===== src/rtl/mem_arb_pkg.sv =====
// Shared encodings for the multi-port byte-serial memory arbiter.
package mem_arb_pkg;
   localparam int         BYTE_W    = 8;
   localparam logic [1:0] IO_REGION = 2'b11;

   typedef enum logic [1:0] {SZ_BYTE = 2'd0, SZ_HALF = 2'd1, SZ_WORD = 2'd2, SZ_WORD3 = 2'd3} size_e;
   typedef enum logic [1:0] {IDLE = 2'd0, XFER = 2'd1, TAIL = 2'd2, DONE = 2'd3} state_e;

   typedef struct packed {
      logic        we;
      logic [1:0]  last;
      logic [31:0] wdata;
   } xfer_t;

   // Index of the final byte of a transfer; size 3 behaves as a word.
   function automatic logic [1:0] last_idx(input logic [1:0] size);
      case (size_e'(size))
         SZ_BYTE: return 2'd0;
         SZ_HALF: return 2'd1;
         default: return 2'd3;
      endcase
   endfunction
endpackage


===== src/rtl/rr_arbiter.sv =====
// Combinational one-hot arbiter: fixed priority (MODE 0) or rotating from ptr (MODE 1).
module rr_arbiter #(
   parameter int NUM_PORTS = 2,
   parameter int MODE      = 0,
   parameter int PTR_W     = (NUM_PORTS > 1) ? $clog2(NUM_PORTS) : 1
) (
   input  logic [NUM_PORTS-1:0] req,
   input  logic [PTR_W-1:0]     ptr,
   output logic [NUM_PORTS-1:0] gnt
);
   logic [PTR_W-1:0]     sh;
   logic [NUM_PORTS-1:0] rot;
   logic [NUM_PORTS-1:0] first;

   // Rotate so ptr sits at bit 0, isolate the lowest set bit, rotate back.
   assign sh    = (MODE != 0) ? ptr : '0;
   assign rot   = NUM_PORTS'({req, req} >> sh);
   assign first = rot & (~rot + NUM_PORTS'(1));
   assign gnt   = NUM_PORTS'({first, first} << sh >> NUM_PORTS);
endmodule


===== src/rtl/mem_arbiter.sv =====
// Arbitrates NUM_PORTS clients onto the byte-serial external memory bus,
// one transfer at a time, with IO back-pressure and an rdy pause.
module mem_arbiter
   import mem_arb_pkg::*;
#(
   parameter int NUM_PORTS = 2,
   parameter int ARB_MODE  = 0,
   parameter int ADDR_W    = 32
) (
   input  logic                             clk,
   input  logic                             rst,
   input  logic                             rdy,
   input  logic [NUM_PORTS-1:0]             req_valid,
   input  logic [NUM_PORTS-1:0]             req_we,
   input  logic [NUM_PORTS-1:0][1:0]        req_size,
   input  logic [NUM_PORTS-1:0][ADDR_W-1:0] req_addr,
   input  logic [NUM_PORTS-1:0][31:0]       req_wdata,
   output logic [NUM_PORTS-1:0]             req_ready,
   output logic [NUM_PORTS-1:0]             resp_valid,
   output logic [31:0]                      resp_rdata,
   input  logic [7:0]                       mem_din,
   output logic [7:0]                       mem_dout,
   output logic [31:0]                      mem_a,
   output logic                             mem_wr,
   input  logic                             io_buffer_full
);
   localparam int PTR_W = (NUM_PORTS > 1) ? $clog2(NUM_PORTS) : 1;

   state_e               state_q, state_d;
   logic [NUM_PORTS-1:0] port_q, port_d;
   logic [PTR_W-1:0]     ptr_q, ptr_d, gidx;
   logic [ADDR_W-1:0]    addr_q, addr_d, sel_addr, cur_addr;
   xfer_t                xfer_q, xfer_d;
   logic [1:0]           cnt_q, cnt_d, cap_idx_q, cap_idx_d, sel_size;
   logic [31:0]          rdata_q, rdata_d, sel_wdata;
   logic                 cap_q, cap_d, sel_we;
   logic [NUM_PORTS-1:0] arb_req, gnt;
   logic                 run, stall, issue, in_xfer;

   assign run      = rdy & ~rst;
   assign arb_req  = (state_q == IDLE && run) ? req_valid : '0;
   assign cur_addr = addr_q + ADDR_W'(cnt_q);
   assign stall    = xfer_q.we & io_buffer_full & (cur_addr[17:16] == IO_REGION);
   assign in_xfer  = (state_q == XFER) & run;
   assign issue    = in_xfer & ~stall;

   rr_arbiter #(.NUM_PORTS(NUM_PORTS), .MODE(ARB_MODE), .PTR_W(PTR_W)) u_arb (
      .req(arb_req), .ptr(ptr_q), .gnt(gnt)
   );

   always_comb begin
      sel_addr  = '0;
      sel_we    = 1'b0;
      sel_size  = '0;
      sel_wdata = '0;
      gidx      = '0;
      for (int p = 0; p < NUM_PORTS; p++) begin
         if (gnt[p]) begin
            sel_addr  = req_addr[p];
            sel_we    = req_we[p];
            sel_size  = req_size[p];
            sel_wdata = req_wdata[p];
            gidx      = PTR_W'(p);
         end
      end
   end

   always_comb begin
      state_d   = state_q;
      port_d    = port_q;
      ptr_d     = ptr_q;
      addr_d    = addr_q;
      xfer_d    = xfer_q;
      cnt_d     = cnt_q;
      rdata_d   = rdata_q;
      // A read byte lands the cycle after it is issued, whatever rdy does then.
      cap_d     = issue & ~xfer_q.we;
      cap_idx_d = cnt_q;
      if (cap_q) rdata_d[BYTE_W*cap_idx_q +: BYTE_W] = mem_din;
      case (state_q)
         IDLE: if (|gnt) begin
            port_d  = gnt;
            addr_d  = sel_addr;
            xfer_d  = '{we: sel_we, last: last_idx(sel_size), wdata: sel_wdata};
            cnt_d   = '0;
            rdata_d = '0;
            ptr_d   = (gidx == PTR_W'(NUM_PORTS-1)) ? '0 : gidx + PTR_W'(1);
            state_d = XFER;
         end
         XFER: if (issue) begin
            if (cnt_q == xfer_q.last) state_d = xfer_q.we ? DONE : TAIL;
            else                      cnt_d   = cnt_q + 2'd1;
         end
         TAIL:    if (run) state_d = DONE;
         default: if (run) state_d = IDLE;
      endcase
   end

   always_ff @(posedge clk) begin
      if (rst) begin
         state_q   <= IDLE;
         port_q    <= '0;
         ptr_q     <= '0;
         addr_q    <= '0;
         xfer_q    <= '0;
         cnt_q     <= '0;
         rdata_q   <= '0;
         cap_q     <= 1'b0;
         cap_idx_q <= '0;
      end else begin
         state_q   <= state_d;
         port_q    <= port_d;
         ptr_q     <= ptr_d;
         addr_q    <= addr_d;
         xfer_q    <= xfer_d;
         cnt_q     <= cnt_d;
         rdata_q   <= rdata_d;
         cap_q     <= cap_d;
         cap_idx_q <= cap_idx_d;
      end
   end

   assign req_ready  = gnt;
   assign resp_valid = (state_q == DONE && run) ? port_q : '0;
   assign resp_rdata = rdata_q;
   assign mem_a      = in_xfer ? 32'(cur_addr) : '0;
   assign mem_wr     = issue & xfer_q.we;
   assign mem_dout   = (in_xfer && xfer_q.we) ? xfer_q.wdata[BYTE_W*cnt_q +: BYTE_W] : '0;
endmodule


===== config.mk =====
export PLATFORM = asap7
export DESIGN_NAME = mem_arbiter
export DESIGN_NICKNAME = d
export VERILOG_FILES = /design/src/rtl/mem_arb_pkg.sv /design/src/rtl/rr_arbiter.sv /design/src/rtl/mem_arbiter.sv
export SDC_FILE = /design/constraint.sdc
export NUM_CORES = 1
export LEC_CHECK = 0
export ABC_AREA = 0
export BUFFER_PORTS_ARGS = -buffer_cell BUFx2_ASAP7_75t_R
export CAP_MARGIN = 10
export CELL_PAD_IN_SITES_DETAIL_PLACEMENT = 1
export CELL_PAD_IN_SITES_GLOBAL_PLACEMENT = 2
export CORE_MARGIN = 2
export CORE_UTILIZATION = 32
export CORNER = WC
export DETAILED_ROUTE_END_ITERATION = 10
export GPL_ROUTABILITY_DRIVEN = 1
export PLACE_DENSITY = 0.81
export SETUP_SLACK_MARGIN = 40.0
export SLEW_MARGIN = 15
export SYNTH_ARGS = -nofsm -noshare
export SYNTH_HDL_FRONTEND = slang
export SYNTH_SLANG_ARGS = --single-unit

===== constraint.sdc =====
# times in ps, capacitances in fF
create_clock -name clk -period 845 [get_ports clk]
set_input_delay 0 -clock clk [delete_from_list [all_inputs] [get_ports clk]]
set_output_delay 0 -clock clk [all_outputs]
set_load 10 [all_outputs]

# --- Yosys cells after proc, flatten, opt, wreduce, memory -nomap -nowiden ---
# Index checks and enable logic that the tools add are counted.
# W data, S select, Z words.
totals:
  ramBits: 0
  mem_bits_ro: 0
  register_bits: 108
  mem_count: 0
  latch_bits: 0
op_classes:
  n_shift: 3
  bitwise_logic: 12
  eq_ne: 11
  multipliers: 0
  n_mux: 28
  div_mod_pow: 0
  n_reduce_logical: 11
  order_cmp: 0
  n_addsub: 4
ops:
  columns: ["op", "count"]
  rows:
  - ["$mux W32", 8]
  - ["$neg A5 Y34", 1]
  - ["$shift A8 B34 Y32 const A", 1]
  - ["$shiftx A8 B34 Y32", 1]
  - ["$add A32 B2 Y32", 1]
  - ["$bwmux W32", 1]
  - ["$shiftx A32 B6 Y8", 1]
  - ["$mux W2", 12]
  - ["$mux W8", 1]
  - ["$pmux W2 S2", 2]
  - ["$and A1 B1 Y1", 7]
  - ["$eq A2 B2 Y1 const B", 3]
  - ["$ne A2 B2 Y1 const B", 3]
  - ["$pmux W2 S3", 1]
  - ["$reduce_and A5 Y1", 1]
  - ["$add A2 B1 Y2 const B", 2]
  - ["$eq A2 B1 Y1 const B", 2]
  - ["$logic_not A2 Y1", 2]
  - ["$ne A2 B1 Y1 const B", 2]
  - ["$reduce_and A4 Y1", 1]
  - ["$logic_and A1 B1 Y1", 3]
  - ["$mux W1", 3]
  - ["$not A1 Y1", 3]
  - ["$reduce_bool A3 Y1", 1]
  - ["other kinds (6)", 6]

# --- Logic depth before layout (Yosys ltp) ---
# Gate-level depths: netlist (run 1).
logic_depth:
  word_depth: 11
  mapped_depth: 11
  mapped_depth_nobuf: 8

# --- By module ---
# From an unflattened synthesis (run 1), not the netlist that was laid out.
hier_totals:
  hier_cells: 772
  hier_area_um2: 89.857
modules_own_cells:
  columns: ["module", "cells_per_inst", "seq_area_each_um2", "n_inst", "area_per_inst_um2"]
  rows:
  - ["mem_arbiter", 769, 31.784, 1, 89.580]
  - ["rr_arbiter", 3, 0.000, 1, 0.277]

# --- Worst setup path after synthesis (run 1) ---
# Ideal clock, no wire load.
synth_path:
  path_kind: "flip-flop to output port"
  startpoint: "reg cnt_q[0], in the netlist cap_idx_d[0]"
  endpoint: "out mem_a[14]"
  t_required_ps: 845.0
  path_stages_with_launch: 12
  n_path_buf: 3
  t_arrival_ps: 655.2
  slack_ps: 189.8
  cell_sequence: "DFFHQNx1 BUFx2 BUFx2 OR2x2 FAx1 INVx1 OR4x1 BUFx3 OR4x1 OR3x1 NAND2x1 AND3x1"
synth_via:
  elab_chain_len: 2
synth_lines:
  columns: ["item", "line_no", "text"]
  rows:
  - ["start: declaration", "mem_arbiter.sv:34", "logic [1:0] cnt_q, cnt_d, cap_idx_q, cap_idx_d, sel_size;"]
  - ["start signal: assignment", "mem_arbiter.sv:116", "cnt_q <= cnt_d;"]
  - ["$add A32 B2 Y32", "mem_arbiter.sv:42", "assign cur_addr = addr_q + ADDR_W'(cnt_q);"]
  - ["$mux W32", "mem_arbiter.sv:126", "assign mem_a = in_xfer ? 32'(cur_addr) : '0;"]
  - ["end: declaration", "mem_arbiter.sv:23", "output logic [31:0] mem_a,"]
# No other way between the ends.

# --- Worst setup path after layout (run 1) ---
layout_path:
  startpoint: "reg cnt_q[1], in the netlist cap_idx_d[1]"
  endpoint: "out mem_a[15]"
# Same word-level chain as after synthesis.

==> results of run 1 <==
## cell families after synthesis
kind of cell | Yosys count | synth area share (%)
simple gates | 205 | 21.7
flops | 108 | 37.4
buf+inv | 192 | 13.0
compound gates | 148 | 24.9
fa+ha+maj | 1 | 0.242
xor+xnor | 14 | 2.70
## cell usage after synthesis (all sizes together), types with 4 or more instances
library cell / number / area [µm²]
OR3: 22 / 1.92
XNOR2: 13 / 2.11
OR4: 10 / 1.02
NAND2: 62 / 5.42
AND2: 68 / 5.95
NOR2: 7 / 0.612
DFFHQN: 108 / 31.5
AO222: 65 / 11.4
OR5: 4 / 0.467
BUF: 85 / 6.28
OAI21: 11 / 1.28
AND3: 21 / 1.87
OR2: 8 / 0.700
OA21: 10 / 1.02
INV: 107 / 4.68
OA211: 50 / 5.83
## power groups by stage
stage	registers (µW)	logic, µW	clock network, µW
after floorplan	134	28.2	0
after global placement	135	39.8	0
after detailed placement	135	39.9	0
after CTS	129	52.6	84.3
after global routing	130	64.2	87.7
final	130	61.6	84.1
## critical path, cell delays in order (launching register included)
cell      delay [ps]
DFFHQNx2         141
FAx1              80
INVx1             33
OR4x1             73
BUFx2             58
OR5x1             92
OR3x1             61
XNOR2x1           36
AND2x2            31
BUFx2             56
## worst min path at each step
| stage | cells past startpoint | end | slack, ps |
|---|---|---|---|
| floorplan | 1 | port_q[1] | -7 |
| global placement | 2 | port_q[1] | 37 |
| detailed placement | 2 | port_q[1] | 37 |
| CTS | 3 | xfer_q[15] | -39 |
| global route | 4 | resp_rdata[12] | 2 |
| finish | 4 | resp_rdata[10] | 6 |
## per-stage QoR
step                instances  hold slack (ps)  setup slack, ps  utilization, %  power [µW]
detailed placement        934             36.6              180            38.3         175
finish                   1260             6.44             79.1            48.1         275
global route             1260             1.56             46.0            48.1         282
floorplan                 668            -7.00              190               -         162
CTS                      1141            -38.5             62.4            44.6         266
global placement          934             37.3              194            38.3         175
## layer usage
layer	GRT usage, %	up-vias	share of wire, %
M4	3.90	154	11
M2	15.7	4388	34
M1	-	3230	-
M6	0	0	0
M7	0	-	0
M5	4.31	0	7.4
M3	15.3	571	47
## repair_timing
item                                   4_1_cts  5_1_grt
hold buffers                               191      117
resized for setup                            0        1
setup endpoints to repair                    0        2
endpoints found under the hold margin      107       44
## layout make-up
cell class	instances	share of cell area, %
Clock buffer	16	1.96
Multi-Input combinational cell	368	33.7
Inverter	107	3.79
Tap cell	118	2.78
Timing Repair Buffer	543	32.3
Sequential cell	108	25.5
## state kept, by name, summed over array words and instances, names as in the netlist
signal and cells:
xfer_q 35, addr_q 32, resp_rdata 32, cap_idx_d 2, cap_idx_q 2, port_q 2, state_q 2, cap_q 1
==> impl_metrics.py, run 1 <==
metrics = {
    "route": {
        "routed_wl_um": 3020,
        "dr.pass1.iters": 4,
        "drt_iter0_drc": 251,
        "route.detailed.drc": 0,
        "wl_m2_um": 1030,
        "wl_m3_um": 1430,
        "wl_per_cell_um": 2.39,
        "antenna_left": 0,
        "via_count": 8343,
        "via_per_inst": 6.62,
        "wl_m4_um": 335,
    },
    "floorplan": {
        "core.rowCount": 59,
        "core-area_um2": 257,
        "num_io_pins": 225,
        "start_util_pct": 32.7,
        "dieArea_um2": 409,
        "die_w_um": 20.2,
        "die_h_um": 20.2,
    },
    "worst_setup_path": {
        "r2r_cells": 8,
        "r2r_start": "state_q[1]",
        "cp_data_arrival_time_ps": 766,
        "crit_path_end_kind": "primary output",
        "crit_path_start": "cap_idx_d[1]",
        "critPathLaunchType": "flip-flop",
        "reg2reg_to": "xfer_q[20]",
        "cp.required_ps": 845,
        "cp_max_fo": 13,
        "rrSetupSlack_ps": 228,
        "crit_end": "mem_a[15]",
        "path_class": "flip-flop to primary output",
    },
    "cts": {
        "cts_setup_buffers": 0,
        "numCtsBuffers": 9,
        "clk_transition_reported_paths_ps": 50,
        "insertion_delay_ps": 101,
        "cts_max_level": 3,
        "cts.sinks": 108,
        "cts_buffer_depth": 2,
        "cts_tree": "built",
        "root_buffer": "BUFx4",
    },
    "synth": {
        "yosysSeqAreaShare_pct": 37.4,
        "netlist_area_um2": 84.2,
        "synth_nets": 817,
        "synth_ff_type": "DFFHQNx1",
        "async_reset_ff_share_pct": 0,
        "synth-warning-count": 1,
        "netlist-cell-type-count": 29,
        "synth.avg_cell_area_um2": 0.126,
        "ys_seq_elements": 108,
        "postSynthCellCount": 668,
    },
    "timing": {
        "fin_crit_ps": 766,
        "fin_crit_sh_pct": 90.6,
        "drv_slew": 0,
        "finClkSkew_ps": 8.47,
        "worstMarginPinSlew_ps": 248,
        "max_freq_mhz": 1310,
        "setup_tns_ps": 0,
        "setup_viol": 0,
        "rsz0062_at_grt": "no",
        "max_slew_margin_pct": 22.5,
        "finalHoldViolations": 0,
    },
    "global_routing": {
        "grt.total_usage_pct": 7.97,
        "gr-total-overflow": 0,
        "grt_max_degree": 70,
        "grt_pass1_vias": 7528,
        "grt_pass1_wl_um": 4120,
    },
    "finish": {
        "final_cell_mix": "BUFx2 (538), INVx1 (106), DFFHQNx1 (106)",
        "fill_cells": 1874,
        "post-route-cell-area_um2": 124,
        "drive_above_1_share_pct": 68.0,
        "antenna_cells": 0,
        "layout_commonest_cell": "BUFx2",
        "multiInputGateArea_um2": 41.7,
        "seqCellArea_um2": 31.5,
        "synthToLayoutAreaGrowth_pct": 47.0,
        "nets": 1286,
    },
    "place": {
        "port_buffers": 224,
        "gp_congestion": 0.547,
        "place_area_um2": 98.4,
        "hpwlAfterDp_um": 1960,
    },
    "pwr": {
        "p_leak_uw": 1.84,
        "powerDensity_mw_per_mm2": 2220,
        "clkPwrFrac_pct": 30.6,
        "p_sw_uw": 68.3,
        "cell_internal_pwr_uw": 205,
        "combinationalPowerShare_pct": 22.4,
        "peakVddDrop_v": 0.000995,
        "netSwitchingFraction_pct": 24.8,
        "pwr-share-seq_pct": 47.1,
    },
    "hold_path": {
        "worst_hold_startpoint": "mem_din[2]",
        "min_path_type": "input port to flip-flop",
    },
    "flow_run": {
        "max-cap-violations": 0,
    },
    "status": {
        "status": "finished, final reports clean",
    },
}
Power figures use the tool's default switching activity.
==> inputs of run 2 (changes only) <==
ABC_AREA = 1   (was 0)
PLACE_DENSITY = 0.79   (was 0.81)
==> impl_metrics.py, run 2 <==
metrics = {
    "synth": {
        "yosysSeqAreaShare_pct": 32.4,
        "async_reset_ff_share_pct": 0,
        "synth.avg_cell_area_um2": 0.118,
        "synthTopCellsByArea": "DFFHQNx1 (32%), AO21x1 (9.3%), AO22x1 (8.9%)",
        "yosys-top-cells-count": "INVx1 (141), DFFHQNx1 (108), AO21x1 (104)",
        "synth_ff_type": "DFFHQNx1",
        "synth-warning-count": 1,
        "netlist_area_um2": 97.3,
        "postSynthCellCount": 825,
        "netlist-cell-type-count": 38,
        "ys_seq_elements": 108,
        "synth_nets": 974,
        "yosysTopAreaCellShare_pct": 32.4,
        "synth_most_common_cell": "INVx1",
        "yosysTopAreaCell": "DFFHQNx1",
    },
    "finish": {
        "drive_above_1_share_pct": 50.9,
        "synthToLayoutAreaGrowth_pct": 42.0,
        "largest_register_ffs": 35,
        "antenna_cells": 0,
        "layout_commonest_cell": "BUFx2",
        "nets": 1467,
        "regMostFlops": "xfer_q",
        "final_cell_mix": "BUFx2 (531), INVx1 (140), DFFHQNx1 (108)",
        "utilization_pct": 46.9,
    },
    "worst_setup_path": {
        "cp.required_ps": 845,
        "crit_path_end_kind": "primary output",
        "cp_common_cell": "NOR2x1",
        "path_class": "flip-flop to primary output",
        "cp_max_fo": 4,
        "path_cells": "OR2x2 -> FAx1 -> NAND3x1 -> NOR2x1 -> NAND2x1 -> NOR2x1 -> AND4x1 -> NAND2x1 -> XOR2x2 -> NOR2x1 -> BUFx2",
        "cp_slowest_stage_delay_ps": 103,
        "cp_num_buf_inv": 1,
        "r2r_start": "addr_q[0]",
        "worst_path_dominant_cell_family": "simple AND/OR/NAND/NOR gates",
        "critPathLaunchType": "flip-flop",
        "crit_slowest_cell": "DFFHQNx1",
        "cp_data_arrival_time_ps": 736,
        "crit_path_start": "addr_q[0]",
    },
    "floorplan": {
        "die_w_um": 21.4,
        "start_util_pct": 33.0,
        "dieArea_um2": 460,
        "core-area_um2": 295,
        "num_io_pins": 225,
        "core.rowCount": 63,
        "die_h_um": 21.4,
    },
    "route": {
        "antenna_left": 0,
        "wl_per_cell_um": 2.25,
        "via_per_inst": 6.31,
        "drt_iter0_drc": 134,
        "dr.pass1.iters": 3,
        "routed_wl_um": 3270,
        "via_count": 9146,
        "route.detailed.drc": 0,
        "wl_m4_um": 280,
        "wl_m2_um": 1300,
        "wl_m3_um": 1520,
    },
    "pwr": {
        "peakVddDrop_v": 0.000811,
        "powerDensity_mw_per_mm2": 2560,
        "p_leak_uw": 1.95,
    },
    "global_routing": {
        "grt_max_degree": 60,
        "grt.total_usage_pct": 8.14,
        "grt_pass1_vias": 8551,
        "grt_pass1_wl_um": 4710,
        "gr-total-overflow": 0,
    },
    "timing": {
        "setup_viol": 0,
        "rsz0062_at_grt": "no",
        "setup_tns_ps": 0,
        "finalHoldViolations": 0,
        "max_slew_margin_pct": 29.4,
        "fin_crit_sh_pct": 87.0,
        "worstMarginPinSlew_ps": 226,
        "finClkSkew_ps": 11.4,
        "max_freq_mhz": 1360,
        "fin_crit_ps": 736,
        "drv_slew": 0,
        "hold_ws_ps": 2.64,
    },
    "place": {
        "port_buffers": 224,
        "gp_congestion": 0.549,
        "hpwlAfterDp_um": 2300,
    },
    "status": {
        "status": "finished, final reports clean",
    },
    "cts": {
        "ctsResizeCount": 0,
        "clk_transition_reported_paths_ps": 58,
        "cts_setup_buffers": 0,
        "cts.sinks": 108,
        "root_buffer": "BUFx4",
        "cts_buffer_depth": 2,
        "insertion_delay_ps": 105,
        "numCtsBuffers": 9,
        "cts_hold_buf": 232,
        "cts_max_level": 3,
        "cts_tree": "built",
    },
    "flow_run": {
        "max-cap-violations": 0,
    },
    "hold_path": {
        "min_path_type": "input port to flip-flop",
        "worst_hold_startpoint": "req_addr[17]",
    },
}
==> run 2: changes by cell type after synthesis, moves of 49 or more <==
cell | previous run | this run
AND2x2 | 68 | 18
AO21x1 | 3 | 104
AO222x2 | 65 | 0
AO22x1 | 1 | 66
BUFx2 | 83 | 34
NOR2x1 | 7 | 70
==> run 2: through the flow <==
step	cell area [µm²]	cells	setup slack, ps	total power (µW)
final	138	1449	109	354
after detailed placement	114	1133	236	255
after global routing	138	1449	72.2	367
after global placement	114	1133	249	254
after CTS	133	1381	107	349
after floorplan	97.3	825	256	238
==> run 2: path summary, 6_finish.rpt <==
path | slack (ps) | cells past startpoint | to
max | 109 | 11 | mem_a[23]
min | 3 | 5 | addr_q[17]
max reg2reg | 222 | 12 | state_q[1]
min reg2reg | 95 | 1 | cap_q
==> run 2: cell type report <==
type / count / area [µm²]
clock buffers: 9 / 0.919
fillers: 2211 / 157
inverters: 144 / 6.49
repair buffers: 533 / 38.9
flip-flops and latches: 108 / 31.5
well taps: 126 / 3.67
multi-input cells: 522 / 54.9
clock inverters: 7 / 1.78
==> run 2: cell families after synthesis <==
logic type	count (synthesis)	share of synthesized area, %
buffers and inverters	195	11.2
XOR/XNOR	4	0.659
AND/OR/NAND/NOR	264	27.8
AO/OA/AOI/OAI	253	27.7
adder cells (fa/ha/maj)	1	0.210
flip-flops	108	32.4
==> run 2: worst reg2reg max path: cells and delay by family (launching register included) <==
family / cells / stage delay [ps]
and+or+nand+nor: 6 / 257
AOI/OAI and AO/OA: 3 / 105
DFF: 1 / 103
adders and majority gates: 1 / 82
buffers and inverters: 2 / 55
==> run 2: layer usage <==
layer,vias to the layer above,track usage (%),share of wire (%)
M7,-,0,0
M2,4912,17.7,40
M5,2,2.62,5.0
M1,3673,-,-
M6,0,0,0
M4,140,3.19,8.6
M3,419,16.1,47
==> run 2: power by group <==
| part | switching [µW] | internal [µW] | total, µW | leakage (µW) |
|---|---|---|---|---|
| Clock | 51.4 | 22.5 | 74.0 | 0.0344 |
| Sequential | 8.69 | 135 | 144 | 0.279 |
| Combinational | 64.9 | 68.7 | 135 | 1.64 |
| Total | 125 | 227 | 354 | 1.95 |
==> inputs of run 3 (changes only) <==
--- a/config.mk
+++ b/config.mk
@@ -10,5 +10,5 @@
 export CAP_MARGIN = 10
-export CELL_PAD_IN_SITES_DETAIL_PLACEMENT = 1
+export CELL_PAD_IN_SITES_DETAIL_PLACEMENT = 0
 export CELL_PAD_IN_SITES_GLOBAL_PLACEMENT = 2
-export CORE_MARGIN = 2
+export CORE_MARGIN = 1
 export CORE_UTILIZATION = 32
--- a/constraint.sdc
+++ b/constraint.sdc
@@ -4,2 +4,2 @@
 set_output_delay 0 -clock clk [all_outputs]
-set_load 10 [all_outputs]
+set_load 5 [all_outputs]
==> impl_metrics.py, run 3 (synthesis results as in run 2) <==
metrics = {
    "status": {
        "status": "finished, final reports clean",
    },
    "finish": {
        "drive_above_1_share_pct": 51.2,
        "seqCellArea_um2": 31.5,
        "fill_cells": 1697,
        "layoutNonFillerInstCount": 1455,
        "final_cell_mix": "BUFx2 (533), INVx1 (140), DFFHQNx1 (107)",
        "nets": 1471,
        "largest_register_ffs": 35,
        "multiInputGateArea_um2": 54.9,
        "synthToLayoutAreaGrowth_pct": 42.7,
        "layout_commonest_cell": "BUFx2",
        "regMostFlops": "xfer_q",
        "antenna_cells": 0,
    },
    "global_routing": {
        "grt_max_degree": 60,
        "gr-total-overflow": 0,
        "grt_pass1_wl_um": 4170,
        "grt_pass1_vias": 8309,
        "grt.total_usage_pct": 8.61,
    },
    "place": {
        "port_buffers": 224,
        "hpwlAfterDp_um": 1940,
        "gp_congestion": 0.545,
        "dp_cells": 1135,
    },
    "pwr": {
        "cell_internal_pwr_uw": 227,
        "powerDensity_mw_per_mm2": 2520,
        "peakVddDrop_v": 0.000759,
        "pwr-share-seq_pct": 41.2,
        "netSwitchingFraction_pct": 34.5,
        "clkPwrFrac_pct": 20.8,
        "p_sw_uw": 121,
        "combinationalPowerShare_pct": 37.9,
        "p_leak_uw": 1.97,
    },
    "cts": {
        "cts_buffer_depth": 2,
        "cts.sinks": 108,
        "clk_transition_reported_paths_ps": 57,
        "insertion_delay_ps": 104,
        "root_buffer": "BUFx4",
        "cts_tree": "built",
        "cts_max_level": 3,
        "numCtsBuffers": 9,
    },
    "worst_setup_path": {
        "cp_max_fo": 13,
        "crit_slowest_cell": "DFFHQNx2",
        "critPathLaunchType": "flip-flop",
        "reg2reg_to": "state_q[1]",
        "cp.required_ps": 845,
        "rrSetupSlack_ps": 212,
        "r2r_cells": 11,
        "path_cells": "FAx1 -> NAND3x1 -> NOR2x1 -> NAND2x1 -> NOR2x1 -> AND4x1 -> NAND2x1 -> XOR2x2 -> NOR2x1 -> BUFx2",
        "worst_path_dominant_cell_family": "simple AND/OR/NAND/NOR gates",
        "cp_data_arrival_time_ps": 738,
        "r2r_start": "cap_idx_d[1]",
        "cp_slowest_stage_delay_ps": 148,
        "crit_path_end_kind": "primary output",
        "path_class": "flip-flop to primary output",
        "cp_common_cell": "NOR2x1",
        "cp_num_buf_inv": 1,
    },
    "route": {
        "wl_per_cell_um": 1.87,
        "antenna_left": 0,
        "routed_wl_um": 2730,
        "via_count": 8883,
        "dr.pass1.iters": 6,
        "via_per_inst": 6.11,
        "route.detailed.drc": 0,
        "drt_iter0_drc": 103,
    },
    "floorplan": {
        "dieArea_um2": 378,
        "num_io_pins": 225,
        "start_util_pct": 32.4,
        "die_w_um": 19.4,
        "core.rowCount": 64,
        "die_h_um": 19.4,
        "core-area_um2": 300,
    },
    "timing": {
        "rsz0062_at_grt": "no",
        "worstMarginPinSlew_ps": 238,
        "setup_viol": 0,
        "max_slew_margin_pct": 25.7,
        "fin_crit_ps": 738,
        "finClkSkew_ps": 9.50,
        "setup_tns_ps": 0,
        "drv_slew": 0,
        "fin_crit_sh_pct": 87.3,
        "max_freq_mhz": 1360,
        "finalHoldViolations": 0,
    },
    "hold_path": {
        "hold_depth": 5,
        "whs_endpoint": "addr_q[12]",
        "min_path_type": "input port to flip-flop",
        "worst_hold_startpoint": "req_addr[12]",
    },
    "flow_run": {
        "max-cap-violations": 0,
    },
}
-- run 3: routing by layer --
metal	wire length [µm]	vias to the layer above	part of all wire (%)	global-route usage [%]
M7	0	-	0	0
M1	-	3681	-	-
M3	1220	405	45	16.3
M4	207	123	7.6	2.89
M2	1170	4674	43	20.1
M6	0	0	0	0
M5	131	0	4.8	2.80
-- run 3: power groups by stage --
stage	Combinational [µW]	Clock, µW	Sequential [µW]
2_1_floorplan	86.8	0	149
3_3_place_gp	103	0	150
3_5_place_dp	103	0	150
4_1_cts	127	74.5	144
5_1_grt	140	78.4	145
6_report	133	72.9	144
-- run 3: worst reg2reg max path, stage by stage, from the launching register on --
cell      delay [ps]
DFFHQNx2         148
FAx1             110
NAND2x2           49
NOR2x2            35
AND3x2            59
INVx1             24
NAND2x1           33
OAI21x1           26
AOI21x1           55
NAND3x1           26
AOI21x1           21
BUFx2             30
-- run 3: metrics by stage --
| stage | worst slack (ps) | hold WS (ps) | total power, µW | cell area (µm²) | utilization [%] |
|---|---|---|---|---|---|
| after global routing | 71.7 | 2.19 | 364 | 139 | 46.2 |
| after detailed placement | 189 | 56.0 | 253 | 114 | 37.9 |
| after floorplan | 270 | 16.6 | 235 | 97.3 | - |
| after CTS | 62.9 | -47.9 | 346 | 134 | 44.5 |
| after global placement | 200 | 56.8 | 252 | 114 | 37.8 |
| final | 107 | 8.07 | 350 | 139 | 46.2 |
-- run 3: area by class of cell --
| class | count | share of cell area (%) |
|---|---|---|
| clock buffers | 9 | 0.661 |
| clock inverters | 7 | 1.41 |
| inverters | 144 | 4.67 |
| multi-input cells | 522 | 39.5 |
| flip-flops and latches | 108 | 22.7 |
| well taps | 128 | 2.69 |
| repair buffers | 537 | 28.4 |
-- run 3: how the worst max path moves through the flow --
stage	start	end	cells past startpoint
after floorplan	cap_idx_d[0]	cap_idx_d[0]	12
after global placement	cap_idx_d[1]	mem_a[23]	10
after detailed placement	cap_idx_d[1]	mem_a[23]	10
after CTS	cap_idx_d[1]	mem_a[23]	10
after global routing	cap_idx_d[1]	mem_a[23]	10
final	cap_idx_d[1]	mem_a[23]	10
-- run 3: repair_timing --
action,4_1_cts,5_1_grt
setup buffers,0,0
endpoints found under the setup margin,0,2
resized for setup,0,1
hold endpoints to repair,106,57
hold buffers,234,70
